<file path="config.mk">
export PLATFORM = asap7
export DESIGN_NAME = uart_tx_fifo_flat
export DESIGN_NICKNAME = d
export VERILOG_FILES = /design/src/rtl/uart_tx_fifo_if.sv /design/src/rtl/uart_tx_fifo.sv /design/src/flat_wrapper.sv
export SDC_FILE = /design/constraint.sdc
export NUM_CORES = 1
export LEC_CHECK = 0
export BUFFER_PORTS_ARGS = -buffer_cell BUFx3_ASAP7_75t_R
export CORE_UTILIZATION = 62
export CORNER = BC
export CTS_CLUSTER_SIZE = 30
export DETAILED_ROUTE_END_ITERATION = 8
export PLACE_DENSITY = 0.8
export SLEW_MARGIN = 20
export SYNTH_ARGS = -nofsm -noshare
export SYNTH_HDL_FRONTEND = slang
export SYNTH_SLANG_ARGS = --single-unit
</file>
<file path="constraint.sdc">
# times in ps, capacitances in fF
create_clock -name clk -period 325 [get_ports clk]
set_clock_uncertainty 5 [all_clocks]
set_input_delay 65 -clock clk [delete_from_list [all_inputs] [get_ports clk]]
set_output_delay 65 -clock clk [all_outputs]
set_load 10 [all_outputs]
</file>
<file path="src/rtl/uart_tx_fifo_if.sv">
// uart_tx_fifo_if: byte input handshake, divider config and serial/status outputs of the UART transmitter
interface uart_tx_fifo_if #(parameter int FIFO_AW = 4);
  logic [15:0]      cfg_divider;
  logic [7:0]       in_data;
  logic             in_valid;
  logic             in_ready;
  logic             ser_tx;
  logic             busy;
  logic [FIFO_AW:0] fifo_count;
  modport master (output cfg_divider, in_data, in_valid, input in_ready, ser_tx, busy, fifo_count);
  modport slave  (input cfg_divider, in_data, in_valid, output in_ready, ser_tx, busy, fifo_count);
endinterface

</file>
<file path="src/rtl/uart_tx_fifo.sv">
// uart_tx_fifo: 8N1 UART transmitter fed by a circular byte FIFO, back-to-back frames without idle gap
module uart_tx_fifo #(parameter int FIFO_AW = 4) (
  input logic clk,
  input logic reset,
  uart_tx_fifo_if.slave bus
);
  typedef enum logic [1:0] {IDLE, START, DATA, STOP} state_t;
  state_t           state_q, state_d;
  logic [FIFO_AW:0] wptr_q, wptr_d, rptr_q, rptr_d;
  logic [7:0]       mem_q [2**FIFO_AW];
  logic [7:0]       shreg_q, shreg_d;
  logic [15:0]      div_q, div_d, cnt_q, cnt_d, div_new;
  logic [2:0]       bit_q, bit_d;
  logic             ser_q, busy_q;
  logic             full, empty, push, pop, tick;
  assign empty   = wptr_q == rptr_q;
  assign full    = (wptr_q[FIFO_AW] != rptr_q[FIFO_AW]) && (wptr_q[FIFO_AW-1:0] == rptr_q[FIFO_AW-1:0]);
  assign push    = bus.in_valid & ~full;
  assign tick    = cnt_q == 16'd0;
  assign div_new = bus.cfg_divider < 16'd2 ? 16'd2 : bus.cfg_divider;
  assign pop     = ~empty && (state_q == IDLE || (state_q == STOP && tick));
  assign bus.in_ready   = ~full;
  assign bus.ser_tx     = ser_q;
  assign bus.busy       = busy_q;
  assign bus.fifo_count = wptr_q - rptr_q;
  // Next-state: bit timing, shifting, and popping a new frame from IDLE or the last STOP cycle
  always_comb begin
    state_d = state_q;
    shreg_d = shreg_q;
    div_d   = div_q;
    bit_d   = bit_q;
    cnt_d   = tick ? div_q - 16'd1 : cnt_q - 16'd1;
    case (state_q)
      IDLE:  cnt_d = cnt_q;
      START: if (tick) begin
        state_d = DATA;
        bit_d   = 3'd0;
      end
      DATA:  if (tick) begin
        shreg_d = shreg_q >> 1;
        bit_d   = bit_q + 3'd1;
        state_d = bit_q == 3'd7 ? STOP : DATA;
      end
      default: if (tick) state_d = IDLE;
    endcase
    if (pop) begin
      state_d = START;
      shreg_d = mem_q[rptr_q[FIFO_AW-1:0]];
      div_d   = div_new;
      cnt_d   = div_new - 16'd1;
    end
    wptr_d = wptr_q + {{FIFO_AW{1'b0}}, push};
    rptr_d = rptr_q + {{FIFO_AW{1'b0}}, pop};
  end
  // State registers; the line is registered from the current state, so it trails the FSM by one clock
  always_ff @(posedge clk) begin
    if (reset) begin
      state_q <= IDLE;
      wptr_q  <= '0;
      rptr_q  <= '0;
      shreg_q <= '0;
      div_q   <= 16'd2;
      cnt_q   <= '0;
      bit_q   <= '0;
      ser_q   <= 1'b1;
      busy_q  <= 1'b0;
    end else begin
      state_q <= state_d;
      wptr_q  <= wptr_d;
      rptr_q  <= rptr_d;
      shreg_q <= shreg_d;
      div_q   <= div_d;
      cnt_q   <= cnt_d;
      bit_q   <= bit_d;
      ser_q   <= state_q == START ? 1'b0 : state_q == DATA ? shreg_q[0] : 1'b1;
      busy_q  <= (state_d != IDLE) || (wptr_d != rptr_d);
    end
  end
  // FIFO storage; contents need no reset because the pointers gate every read
  always_ff @(posedge clk) begin
    if (push) mem_q[wptr_q[FIFO_AW-1:0]] <= bus.in_data;
  end
endmodule

</file>
<file path="src/flat_wrapper.sv">
// flat-port wrapper written by rule: the top's interface ports become plain ports
module uart_tx_fifo_flat 
#(parameter int FIFO_AW = 4)
  (clk, reset, bus_cfg_divider, bus_in_data, bus_in_valid, bus_in_ready, bus_ser_tx, bus_busy, bus_fifo_count);
  uart_tx_fifo_if #(.FIFO_AW(FIFO_AW)) bus_i ();
  input logic clk;
  input logic reset;
  input wire logic [$bits(bus_i.cfg_divider)-1:0] bus_cfg_divider;
  input wire logic [$bits(bus_i.in_data)-1:0] bus_in_data;
  input wire logic [$bits(bus_i.in_valid)-1:0] bus_in_valid;
  output wire logic [$bits(bus_i.in_ready)-1:0] bus_in_ready;
  output wire logic [$bits(bus_i.ser_tx)-1:0] bus_ser_tx;
  output wire logic [$bits(bus_i.busy)-1:0] bus_busy;
  output wire logic [$bits(bus_i.fifo_count)-1:0] bus_fifo_count;
  assign bus_i.cfg_divider = bus_cfg_divider;
  assign bus_i.in_data = bus_in_data;
  assign bus_i.in_valid = bus_in_valid;
  assign bus_in_ready = bus_i.in_ready;
  assign bus_ser_tx = bus_i.ser_tx;
  assign bus_busy = bus_i.busy;
  assign bus_fifo_count = bus_i.fifo_count;
  uart_tx_fifo #(.FIFO_AW(FIFO_AW)) u_core (.clk(clk), .reset(reset), .bus(bus_i));
endmodule
</file>
==> results.md, run 1 <==
* Synth Instances at about 1,100
* Tot GR Track Use at 0.1183
* Critical Path RT at between 200 and 300 ps
* Vias in the first global route at roughly 8,500
* Synth top area cells: DFFHQNx1 39%, NAND2x1 11%, OA21x2 11%
* # fillers at roughly 1,100
* Die Ht at 17.01 microns
* Worst path top cell family by delay: buffers and inverters
* DP HPWL at between 1500 and 2000 microns
* CTS tree: built
* Final setup margin at -2.068 ps
* Status: complete, but fails checks
* YS warnings at 1
* Worst-path clk slew at ~14 ps
* Routability cong. at around 0.57
* Final Util at 0.6780
* Cell internal pwr at ~2400 uW
* CTS Sinks at 185
* Core footprint at between 200 and 250 sq um
* Routed Wire Length at approximately 2800 microns
* Layer with the highest usage: M2
* Tmin final at between 300 and 400 ps
* Slowest stage cell, crit path: DFFHQNx2
* Post-synth top area share at 0.3864
* H-tree depth at 4
* Final Cycle Share at 1.006
* Mapped Area at 139.6 sq um
* Primary FF master, synth: DFFHQNx1
* Area taken by multi-input logic gates at approximately 75 sq um
* Chip width at around 17 microns
* Crit path DAT at between 200 and 300 ps
* Crit path kind: register to primary output
* CP max stage delay at 50 ps
* Net count after synthesis at around 1,100
* Failing checks: setup timing
* Worst Path Max Fanout at 3
* Max Clock Freq at between 3 and 4 GHz
* Critical-path cell list: BUFx16f -> INVx5 -> AND2x4 -> FAx1 -> BUFx3 -> FAx1 -> INVx1 -> BUFx6f
* Syn Area/Cell at 0.1258 sq um
* First-iteration detailed-routing DRC count at between 200 and 300
* Seq/Total Area, Yosys at 0.3864
* Root buf cell: BUFx4
* Net Sw Power at between 1000 and 1500 uW
* Unique masters post-synth at 35
* Hold Fails Final Rpt at 0
* WP buf/inv at 5
* Register Area at between 50 and 60 sq um
* M3 usage at 0.2252
* # rows at 55
* Final Instance Area at between 150 and 200 sq um
* Leakage power at between 0.1 and 0.15 uW
* Vias per std cell at approximately 7.9
* Max_slew headroom at 0.5836
* Clock Latency Late Sink at roughly 66 ps
* Synth cell count leaders: 185 x DFFHQNx1, 182 x NAND2x1, 145 x OA21x2, 102 x INVx1, 90 x AO21x1
* Final nets at between 1,000 and 1,500
* N_diodes at 0
* Starting Density at 0.6286
* Pwr dens at approximately 25,000 nW/um^2
* Placed instance area at between 100 and 150 sq um
* I/O Buffers at 34
* M2 Use GR at 0.3082
* Max-Cap Viols at 0
* Comb pwr share at 0.459
* HP Class: primary input to register
* GR Util M4 at 0.02186
* CP most frequent cell: FAx1
* Final setup viols at 2
* Worst slew pin tran at around 130 ps
* Worst VDD drop at 10,790 uV
* Via Count at approximately 9,800
* Area leader, netlist: DFFHQNx1
* Sw Share at 0.3661
* Reg power frac at 0.326
* Drc violations at 0
* Drt pass-1 iters at 4
* # IOs at 35
* Register bit count reported by yosys at between 150 and 200
* Top-count cell post-synth: DFFHQNx1
* Gr ovfl total at 0
* Startpoint types: register
* Die Area at roughly 290 sq um
* DRT antenna net count at 0
* RSZ-0062 raised after global routing: yes
* Type of destination of the critical path: primary output
* CTS Buf Count at 17
* Largest net degree at the start of global routing at 60
* Pins Over Slew Limit at 0
* Synthesis-to-layout area growth at 7.864%
* Share of cells above drive strength 1 at 0.3484
* Largest buffer count on any clock path at 2
* Average wire per standard cell at roughly 2.3 microns
* First-pass GRT wire length at approximately 4400 microns
* Clock share of power at 0.214
* Post-synthesis async set-or-reset flop share at 0
-- what timing repair did --
item / 4_1_cts / 5_1_grt
setup buffers: 10 / 2
gates cloned: 3 / 2
pin swaps: 5 / 3
resized for setup: 19 / 2
setup endpoints to repair: 4 / 10
hold buffers: 0 / 0
-- cell type report --
| cell class | count | area share |
|---|---|---|
| flip-flops and latches | 185 | 0.3583 |
| repair buffers | 74 | 0.04889 |
| well taps | 110 | 0.02130 |
| clock inverters | 12 | 0.01549 |
| inverters | 102 | 0.03001 |
| clock buffers | 20 | 0.02866 |
| multi-input cells | 738 | 0.4973 |
-- per-stage QoR --
| step | worst slack (ps) | setup TNS, ps | hold WS [ps] | power (uW) | instances |
|---|---|---|---|---|---|
| 2_1_floorplan | 4.746 | 0 | 33.80 | 2715 | 1110 |
| 3_3_place_gp | 2.405 | 0 | 34.93 | 2841 | 1192 |
| 3_5_place_dp | -2.356 | -2.356 | 35.35 | 2850 | 1192 |
| 4_1_cts | -5.335 | -14.17 | 10.34 | 3736 | 1237 |
| 5_1_grt | -13.39 | -32.98 | 10.41 | 3863 | 1241 |
| 6_report | -2.068 | -3.842 | 12.80 | 3774 | 1241 |
-- sequential cells by signal, summed over array words and instances, names as in the netlist --
name,count
u_core.wptr_q,5
u_core.bus.busy,1
u_core.bit_q,3
u_core.cnt_q,16
u_core.rptr_q,5
u_core.shreg_q,8
u_core.mem_q,128
u_core.state_q,2
u_core.bus.ser_tx,1
u_core.div_q,16
-- final timing paths --
path / from / slack (ps) / endpoint / cells past startpoint
worst max-delay path: u_core.rptr_q[0] / -2 / bus_fifo_count[2] / 8
worst min-delay path: bus_cfg_divider[6] / 13 / u_core.div_q[6] / 3
worst max register to register: u_core.rptr_q[0] / 4 / u_core.cnt_q[7] / 10
worst min register to register: u_core.div_q[8] / 35 / u_core.div_q[8] / 1
-- worst register-to-register path, delay by kind of cell (launching register included) --
family | cells | stage delay (ps)
and+or+nand+nor | 5 | 128
xor gates and xnor gates | 1 | 23
DFF | 1 | 50
buffers and inverters | 2 | 45
AOI/OAI and AO/OA | 2 | 66
-- power by group through the flow --
stage / logic [uW] / registers, uW / clock network, uW
floorplan: 1470 / 1240 / 0
global placement: 1580 / 1260 / 0
detailed placement: 1590 / 1260 / 0
CTS: 1690 / 1230 / 811
global route: 1790 / 1240 / 835
finish: 1730 / 1230 / 809
-- routing by layer --
layer	wire length, microns	part of all wire
M7	0	0
M6	1	0.00036
M5	49	0.017
M4	327	0.12
M3	1325	0.47
M2	1108	0.39
-- layout by cell type (no fill, tap or decap), types with 5 or more instances in the layout --
cell type,Yosys,final
AND2x2,22,21
AOI21x1,20,20
BUFx3,3,63
DFFHQNx1,185,184
XNOR2x2,7,7
AND4x1,10,10
BUFx10,0,17
OAI21x1,7,7
NOR2x1,31,31
AOI211x1,12,12
XOR2x2,14,14
OR4x1,5,5
NAND2x1,182,181
OA21x2,145,145
INVx1,102,101
OR3x1,43,43
AND3x1,40,40
AO21x1,90,89
OA211x2,78,78
-- logic make-up (layout without fill, tap and decap cells) --
| group | after synthesis | after routing | share of synthesized area |
|---|---|---|---|
| compound gates | 360 | 360 | 0.2762 |
| xor+xnor | 25 | 25 | 0.02914 |
| fa+ha+maj | 4 | 4 | 0.004804 |
| buf+inv | 188 | 208 | 0.07905 |
| flops | 185 | 185 | 0.3864 |
| simple gates | 348 | 349 | 0.2244 |
Power figures use the tool's default switching activity.
==> inputs of run 2 (changes only) <==
--- a/config.mk
+++ b/config.mk
@@ -6,7 +6,9 @@
 export NUM_CORES = 1
 export LEC_CHECK = 0
 export BUFFER_PORTS_ARGS = -buffer_cell BUFx3_ASAP7_75t_R
-export CORE_UTILIZATION = 62
+export CELL_PAD_IN_SITES_DETAIL_PLACEMENT = 0
+export CELL_PAD_IN_SITES_GLOBAL_PLACEMENT = 1
+export CORE_UTILIZATION = 50
 export CORNER = BC
 export CTS_CLUSTER_SIZE = 30
 export DETAILED_ROUTE_END_ITERATION = 8
==> results.md, run 2 (same netlist as run 1, synthesis figures left out) <==
* Status: complete, no violations
* First-iteration detailed-routing DRC count at 207 (-25%)
* Chip width at 18.71 microns (+10%)
* DP HPWL at 1853 microns (+2.7%)
* Routed Wire Length at 2832 microns (+0.75%)
* Pwr dens at 25,330 nW/um^2 (+1.1%)
* Place WS at 6.816 ps (+9.172 ps)
* R2R depth at 8 (-2)
* Pins Over Slew Limit at 0 (unchanged)
* Synthesis-to-layout area growth at 8.876%
* Starting Density at 0.5097 (-0.1189)
* Clock Latency Late Sink at 66 ps (about the same)
* I/O Buffers at 34 (unchanged)
* Crit path kind: register to register
* Tot GR Track Use at 0.09851 (-0.01983)
* Final setup TNS at 0 ps (+3.842 ps)
* Leakage power at 0.1045 uW (+1.7%)
* Final nets at 1,153 (+0.52%)
* Layer with the highest usage: M2
* GR Util M4 at 0.01817 (-0.003690)
* Drc violations at 0 (unchanged)
* Worst slew pin tran at 121.2 ps (-12.06 ps)
* DRT antenna net count at 0 (unchanged)
* Max_slew headroom at 0.6213 (+0.03770)
* Slowest stage cell, crit path: DFFHQNx2
* HP Class: primary input to register
* WP buf/inv at 2 (-3)
* Final Util at 0.5549 (-0.1230)
* Critical-path cell list: BUFx3 -> BUFx6f -> OA211x2 -> OR3x1 -> OA211x2 -> OR3x1 -> OA211x2 -> OA21x2
* Vias per std cell at 7.634 (-3.6%)
* Largest net degree at the start of global routing at 75 (+25%)
* Share of cells above drive strength 1 at 0.3536 (+0.005198)
* Largest buffer count on any clock path at 2 (unchanged)
* H-tree depth at 4 (unchanged)
* Worst VDD drop at 13,250 uV (+23%)
* Tmin final at 317.1 ps (-9.953 ps)
* Worst-path clk slew at 17 ps (+3 ps)
* RSZ-0062 raised after global routing: yes
* Max reg flops at 128 (unchanged)
* Hold_buf cts at 0 (unchanged)
* CTS tree: built
* Worst path top cell family by delay: compound AO/OA/AOI/OAI gates
* Die Area at 350.1 sq um (+21%)
* Routability cong. at 0.5578 (-1.5%)
* Worst Path Max Fanout at 74 (+71)
* Final Cycle Share at 0.9757 (-0.03063)
* Gr ovfl total at 0 (unchanged)
* Type of destination of the critical path: register
* Die Ht at 18.71 microns (+10%)
* Via Count at 9,611 (-2.2%)
* # rows at 61 (+11%)
* R2R setup slack at 8 ps (+3 ps)
* Root buf cell: BUFx4
* Reg-to-Reg Start: u_core.rptr_q[0]
* Most common cell after layout, fill and taps aside: DFFHQNx1
* Worst hold path depth at 3 (unchanged)
* # IOs at 35 (unchanged)
* CTS Sinks at 185 (unchanged)
* Hold Slack at 11.62 ps (-1.175 ps)
* Vias in the first global route at 8,441 (-0.97%)
* Average wire per standard cell at 2.249 microns (-0.69%)
* Max Clock Freq at 3.153 GHz (+3.1%)
* M2 Use GR at 0.2510 (-0.05716)
* Max-Cap Viols at 0 (unchanged)
* First-pass GRT wire length at 4353 microns (-0.23%)
* Final setup viols at 0 (-2)
* CP max stage delay at 51 ps (+2 ps)
* Core footprint at 273.9 sq um (+23%)
* Drt pass-1 iters at 4 (unchanged)
* Most frequent cells in the layout: 184 x DFFHQNx1, 181 x NAND2x1, 145 x OA21x2
* Final setup margin at 7.886 ps (+9.953 ps)
* Critical Path RT at 379 ps (+124 ps)
* M3 usage at 0.1909 (-0.03429)
* CTS Buf Count at 17 (unchanged)
* Worst Hold End: u_core.div_q[10]
* CP most frequent cell: OA211x2
* Crit path DAT at 371 ps (+114 ps)
* Worst reg2reg path endpoint: u_core.shreg_q[5]
* Hold Fails Final Rpt at 0 (unchanged)
* Startpoint types: register
* Worst hold start: bus_cfg_divider[10]
* Total power at 3851 uW (+2.0%)
* N_diodes at 0 (unchanged)
## run 2: power breakdown
group,internal [uW],leakage (uW),switching (uW)
sequential,1120,0.0265,110
clock,548,0.00642,349
combinational,860,0.0716,866
## run 2: worst reg2reg max path, stage by stage (launching register included)
cell and delay, ps:
DFFHQNx2 51, BUFx3 31, BUFx6f 39, OA211x2 72
OR3x1 22, OA211x2 28, OR3x1 21, OA211x2 27
OA21x2 18
## run 2: worst max-delay path by stage
stage	slack, ps	cells past startpoint	to	startpoint
2_1_floorplan	5	11	u_core.mem_q[8][0]	u_core.rptr_q[0]
3_3_place_gp	9	9	u_core.cnt_q[11]	u_core.rptr_q[0]
3_5_place_dp	7	9	u_core.cnt_q[11]	u_core.rptr_q[0]
4_1_cts	-5	8	bus_fifo_count[2]	u_core.rptr_q[0]
5_1_grt	-4	7	bus_fifo_count[2]	u_core.rptr_q[0]
6_report	8	8	u_core.shreg_q[5]	u_core.rptr_q[0]
## run 2: repair_timing
| action | 4_1_cts | 5_1_grt |
|---|---|---|
| gates resized for setup | 22 | 6 |
| setup endpoints to repair | 4 | 14 |
| setup buffers | 8 | 9 |
| gates cloned | 3 | 1 |
| pin swaps | 14 | 11 |
## run 2: layout make-up
| cell class | count | area, sq um |
|---|---|---|
| Fill cell | 1413 | 121.9 |
| Multi-Input combinational cell | 738 | 75.07 |
| Sequential cell | 185 | 53.96 |
| Timing Repair Buffer | 80 | 7.742 |
| Clock buffer | 26 | 6.094 |
| Inverter | 102 | 4.549 |
| Tap cell | 122 | 3.558 |
| Clock inverter | 6 | 1.035 |
## run 2: through the flow
stage	instances	area (sq um)
floorplan	1110	139.6
global placement	1208	142.3
detailed placement	1208	142.3
CTS	1251	151.1
global route	1259	152.0
finish	1259	152.0
## run 2: per-layer routing
| metal | share of wire | vias up | wire [microns] |
|---|---|---|---|
| M7 | 0 | - | 0 |
| M6 | 0 | 0 | 0 |
| M5 | 0.017 | 0 | 48 |
| M4 | 0.079 | 43 | 224 |
| M3 | 0.48 | 437 | 1348 |
| M2 | 0.43 | 5360 | 1210 |
| M1 | - | 3771 | - |
==> inputs of run 3 (changes only) <==
--- a/config.mk
+++ b/config.mk
@@ -13,6 +13,7 @@
 export CTS_CLUSTER_SIZE = 30
 export DETAILED_ROUTE_END_ITERATION = 8
 export PLACE_DENSITY = 0.8
+export REMOVE_ABC_BUFFERS = 1
 export SLEW_MARGIN = 20
 export SYNTH_ARGS = -nofsm -noshare
 export SYNTH_HDL_FRONTEND = slang
==> constraint.sdc (replaced) <==
# times in ps, capacitances in fF
create_clock -name clk -period 325 [get_ports clk]
set_clock_uncertainty 5 [all_clocks]
set_input_delay 65 -clock clk [delete_from_list [all_inputs] [get_ports clk]]
set_output_delay 65 -clock clk [all_outputs]
set_load 2 [all_outputs]
==> results.md, run 3 (same netlist as run 1, synthesis figures left out) <==
* Status: complete, but fails checks
* Failing checks: setup timing
* Worst VDD drop at 15,430 uV (+16%)
* Chip width at 18.71 microns (unchanged)
* Most frequent cells in the layout: 184 x DFFHQNx1, 181 x NAND2x1, 145 x OA21x2
* Startpoint types: register
* Via Count at 9,555 (-0.58%)
* Synthesis-to-layout area growth at 9.096%
* HP Class: primary input to register
* R2R depth at 14 (+6)
* Routed Wire Length at 2884 microns (+1.8%)
* Drt pass-1 iters at 4 (unchanged)
* Tmin final at 329.1 ps (+11.95 ps)
* Worst slew pin tran at 143.2 ps (+21.99 ps)
* Largest buffer count on any clock path at 2 (unchanged)
* Average wire per standard cell at 2.282 microns (+1.4%)
* # IOs at 35 (unchanged)
* I/O Buffers at 34 (unchanged)
* Final Cycle Share at 1.013 (+0.03677)
* Core footprint at 273.9 sq um (unchanged)
* Crit path kind: register to register
* CTS Buf Count at 17 (unchanged)
* Placed instance area at 142.9 sq um (+0.47%)
* WP buf/inv at 5 (+3)
* RSZ-0062 raised after global routing: yes
* Pins Over Slew Limit at 0 (unchanged)
* Final Instance Area at 152.3 sq um (+0.20%)
* Max_slew headroom at 0.5526 (-0.06871)
* Share of cells above drive strength 1 at 0.3564 (+0.002830)
* Max Clock Freq at 3.039 GHz (-3.6%)
* DP HPWL at 1878 microns (+1.3%)
* CP most frequent cell: BUFx3
* Clock Latency Late Sink at 65 ps (about the same)
* Vias in the first global route at 8,420 (-0.25%)
* Die Ht at 18.71 microns (unchanged)
* Final Util at 0.5560 (+0.001117)
* Die Area at 350.1 sq um (unchanged)
* Most common cell after layout, fill and taps aside: DFFHQNx1
* Hold Fails Final Rpt at 0 (unchanged)
* Placed Instances at 1,215 (+0.58%)
* CTS Sinks at 185 (unchanged)
* DRT antenna net count at 0 (unchanged)
* Critical Path RT at 371 ps (-8 ps)
* Pwr dens at 24,650 nW/um^2 (-2.7%)
* WP depth at 14 (+6)
* Place WS at 9.525 ps (+2.709 ps)
* Max-Cap Viols at 0 (unchanged)
* Drc violations at 0 (unchanged)
* Vias per std cell at 7.559 (-0.98%)
* Starting Density at 0.5097 (unchanged)
* Crit path DAT at 375 ps (+4 ps)
* Leakage power at 0.1040 uW (-0.51%)
* Root buf cell: BUFx4
* CP max stage delay at 50 ps (-2 ps)
* Max reg flops at 128 (unchanged)
* Type of destination of the critical path: register
* Slowest stage cell, crit path: DFFHQNx2
* N_diodes at 0 (unchanged)
* First-pass GRT wire length at 4414 microns (+1.4%)
* Largest net degree at the start of global routing at 60 (-20%)
* Worst hold path depth at 3 (unchanged)
* Worst Path Max Fanout at 4 (-95%)
* Gr ovfl total at 0 (unchanged)
* # rows at 61 (unchanged)
* Worst path top cell family by delay: simple AND/OR/NAND/NOR gates
* H-tree depth at 4 (unchanged)
* R2R setup slack at -4 ps (-12 ps)
* Finished Layout Cells at 1,264 (+0.40%)
* First-iteration detailed-routing DRC count at 201 (-2.9%)
* Final setup viols at 2 (+2)
* Critical-path cell list: BUFx3 -> BUFx3 -> XOR2x1 -> OR5x1 -> BUFx3 -> BUFx3 -> OA21x2 -> OA31x2 -> AND3x4 -> BUFx3 -> AND3x2 -> NAND2x1 -> XNOR2x2 -> AOI21x1
* Routability cong. at 0.5701 (+2.2%)
* Tot GR Track Use at 0.1006 (+0.002094)
* Hold_buf cts at 0 (unchanged)
* CTS tree: built
* Final nets at 1,158 (+0.43%)
* Final setup margin at -4.064 ps (-11.95 ps)
* Worst-path clk slew at 16 ps (-2 ps)
-- run 3: changes by cell type in the layout (fill, tap and decap cells not counted), moves of 2 or more --
cell	change
BUFx3	+8
BUFx24	-4
BUFx4	-3
BUFx4f	-2
BUFx6f	-2
BUFx8	+2
-- run 3: final timing paths --
| path | startpoint | to |
|---|---|---|
| setup / recovery | u_core.rptr_q[0] | u_core.cnt_q[4] |
| hold / removal | bus_cfg_divider[11] | u_core.div_q[11] |
| setup reg to reg | u_core.rptr_q[0] | u_core.cnt_q[4] |
| hold reg to reg | u_core.div_q[12] | u_core.div_q[12] |
-- run 3: stage by stage --
stage	hold slack (ps)	power [uW]	TNS, ps
after global routing	9.994	3857	-42.03
after floorplan	33.49	2603	-37094
after global placement	34.98	2838	0
after detailed placement	34.85	2838	0
after CTS	10.57	3683	-39.36
final	12.55	3754	-5.715
-- run 3: cell type report --
| class | count | area [sq um] |
|---|---|---|
| Fill cell | 1448 | 121.6 |
| Multi-Input combinational cell | 738 | 74.96 |
| Sequential cell | 185 | 53.96 |
| Timing Repair Buffer | 85 | 8.281 |
| Inverter | 102 | 4.520 |
| Clock buffer | 21 | 4.505 |
| Tap cell | 122 | 3.558 |
| Clock inverter | 11 | 2.537 |
-- run 3: worst register-to-register path, stage by stage, from the launching register on --
cell,delay (ps)
DFFHQNx2,50
BUFx3,20
BUFx3,14
XOR2x1,21
OR5x1,35
BUFx3,18
BUFx3,15
OA21x2,17
OA31x2,19
AND3x4,21
BUFx3,16
AND3x2,17
NAND2x1,14
XNOR2x2,27
AOI21x1,8
-- run 3: where the power goes --
group          switching [uW]  internal, uW
registers                 109          1120
logic                     833           888
clock network             380           427
total                    1320          2430
-- run 3: what timing repair did --
action                                  in CTS  in global routing
endpoints found under the setup margin       3                 14
pin swaps                                    5                  8
gates resized for setup                     10                  7
setup buffers                                5                  9
gates cloned                                 2                  1
hold endpoints to repair                     0                  0
-- run 3: per-layer routing --
layer	global-route usage	up-vias	routed length, microns
M1	-	3781	-
M2	0.2435	5313	1204
M3	0.2065	423	1437
M4	0.02020	38	201
M5	0.01902	0	40
M6	0	0	0
M7	0	-	0
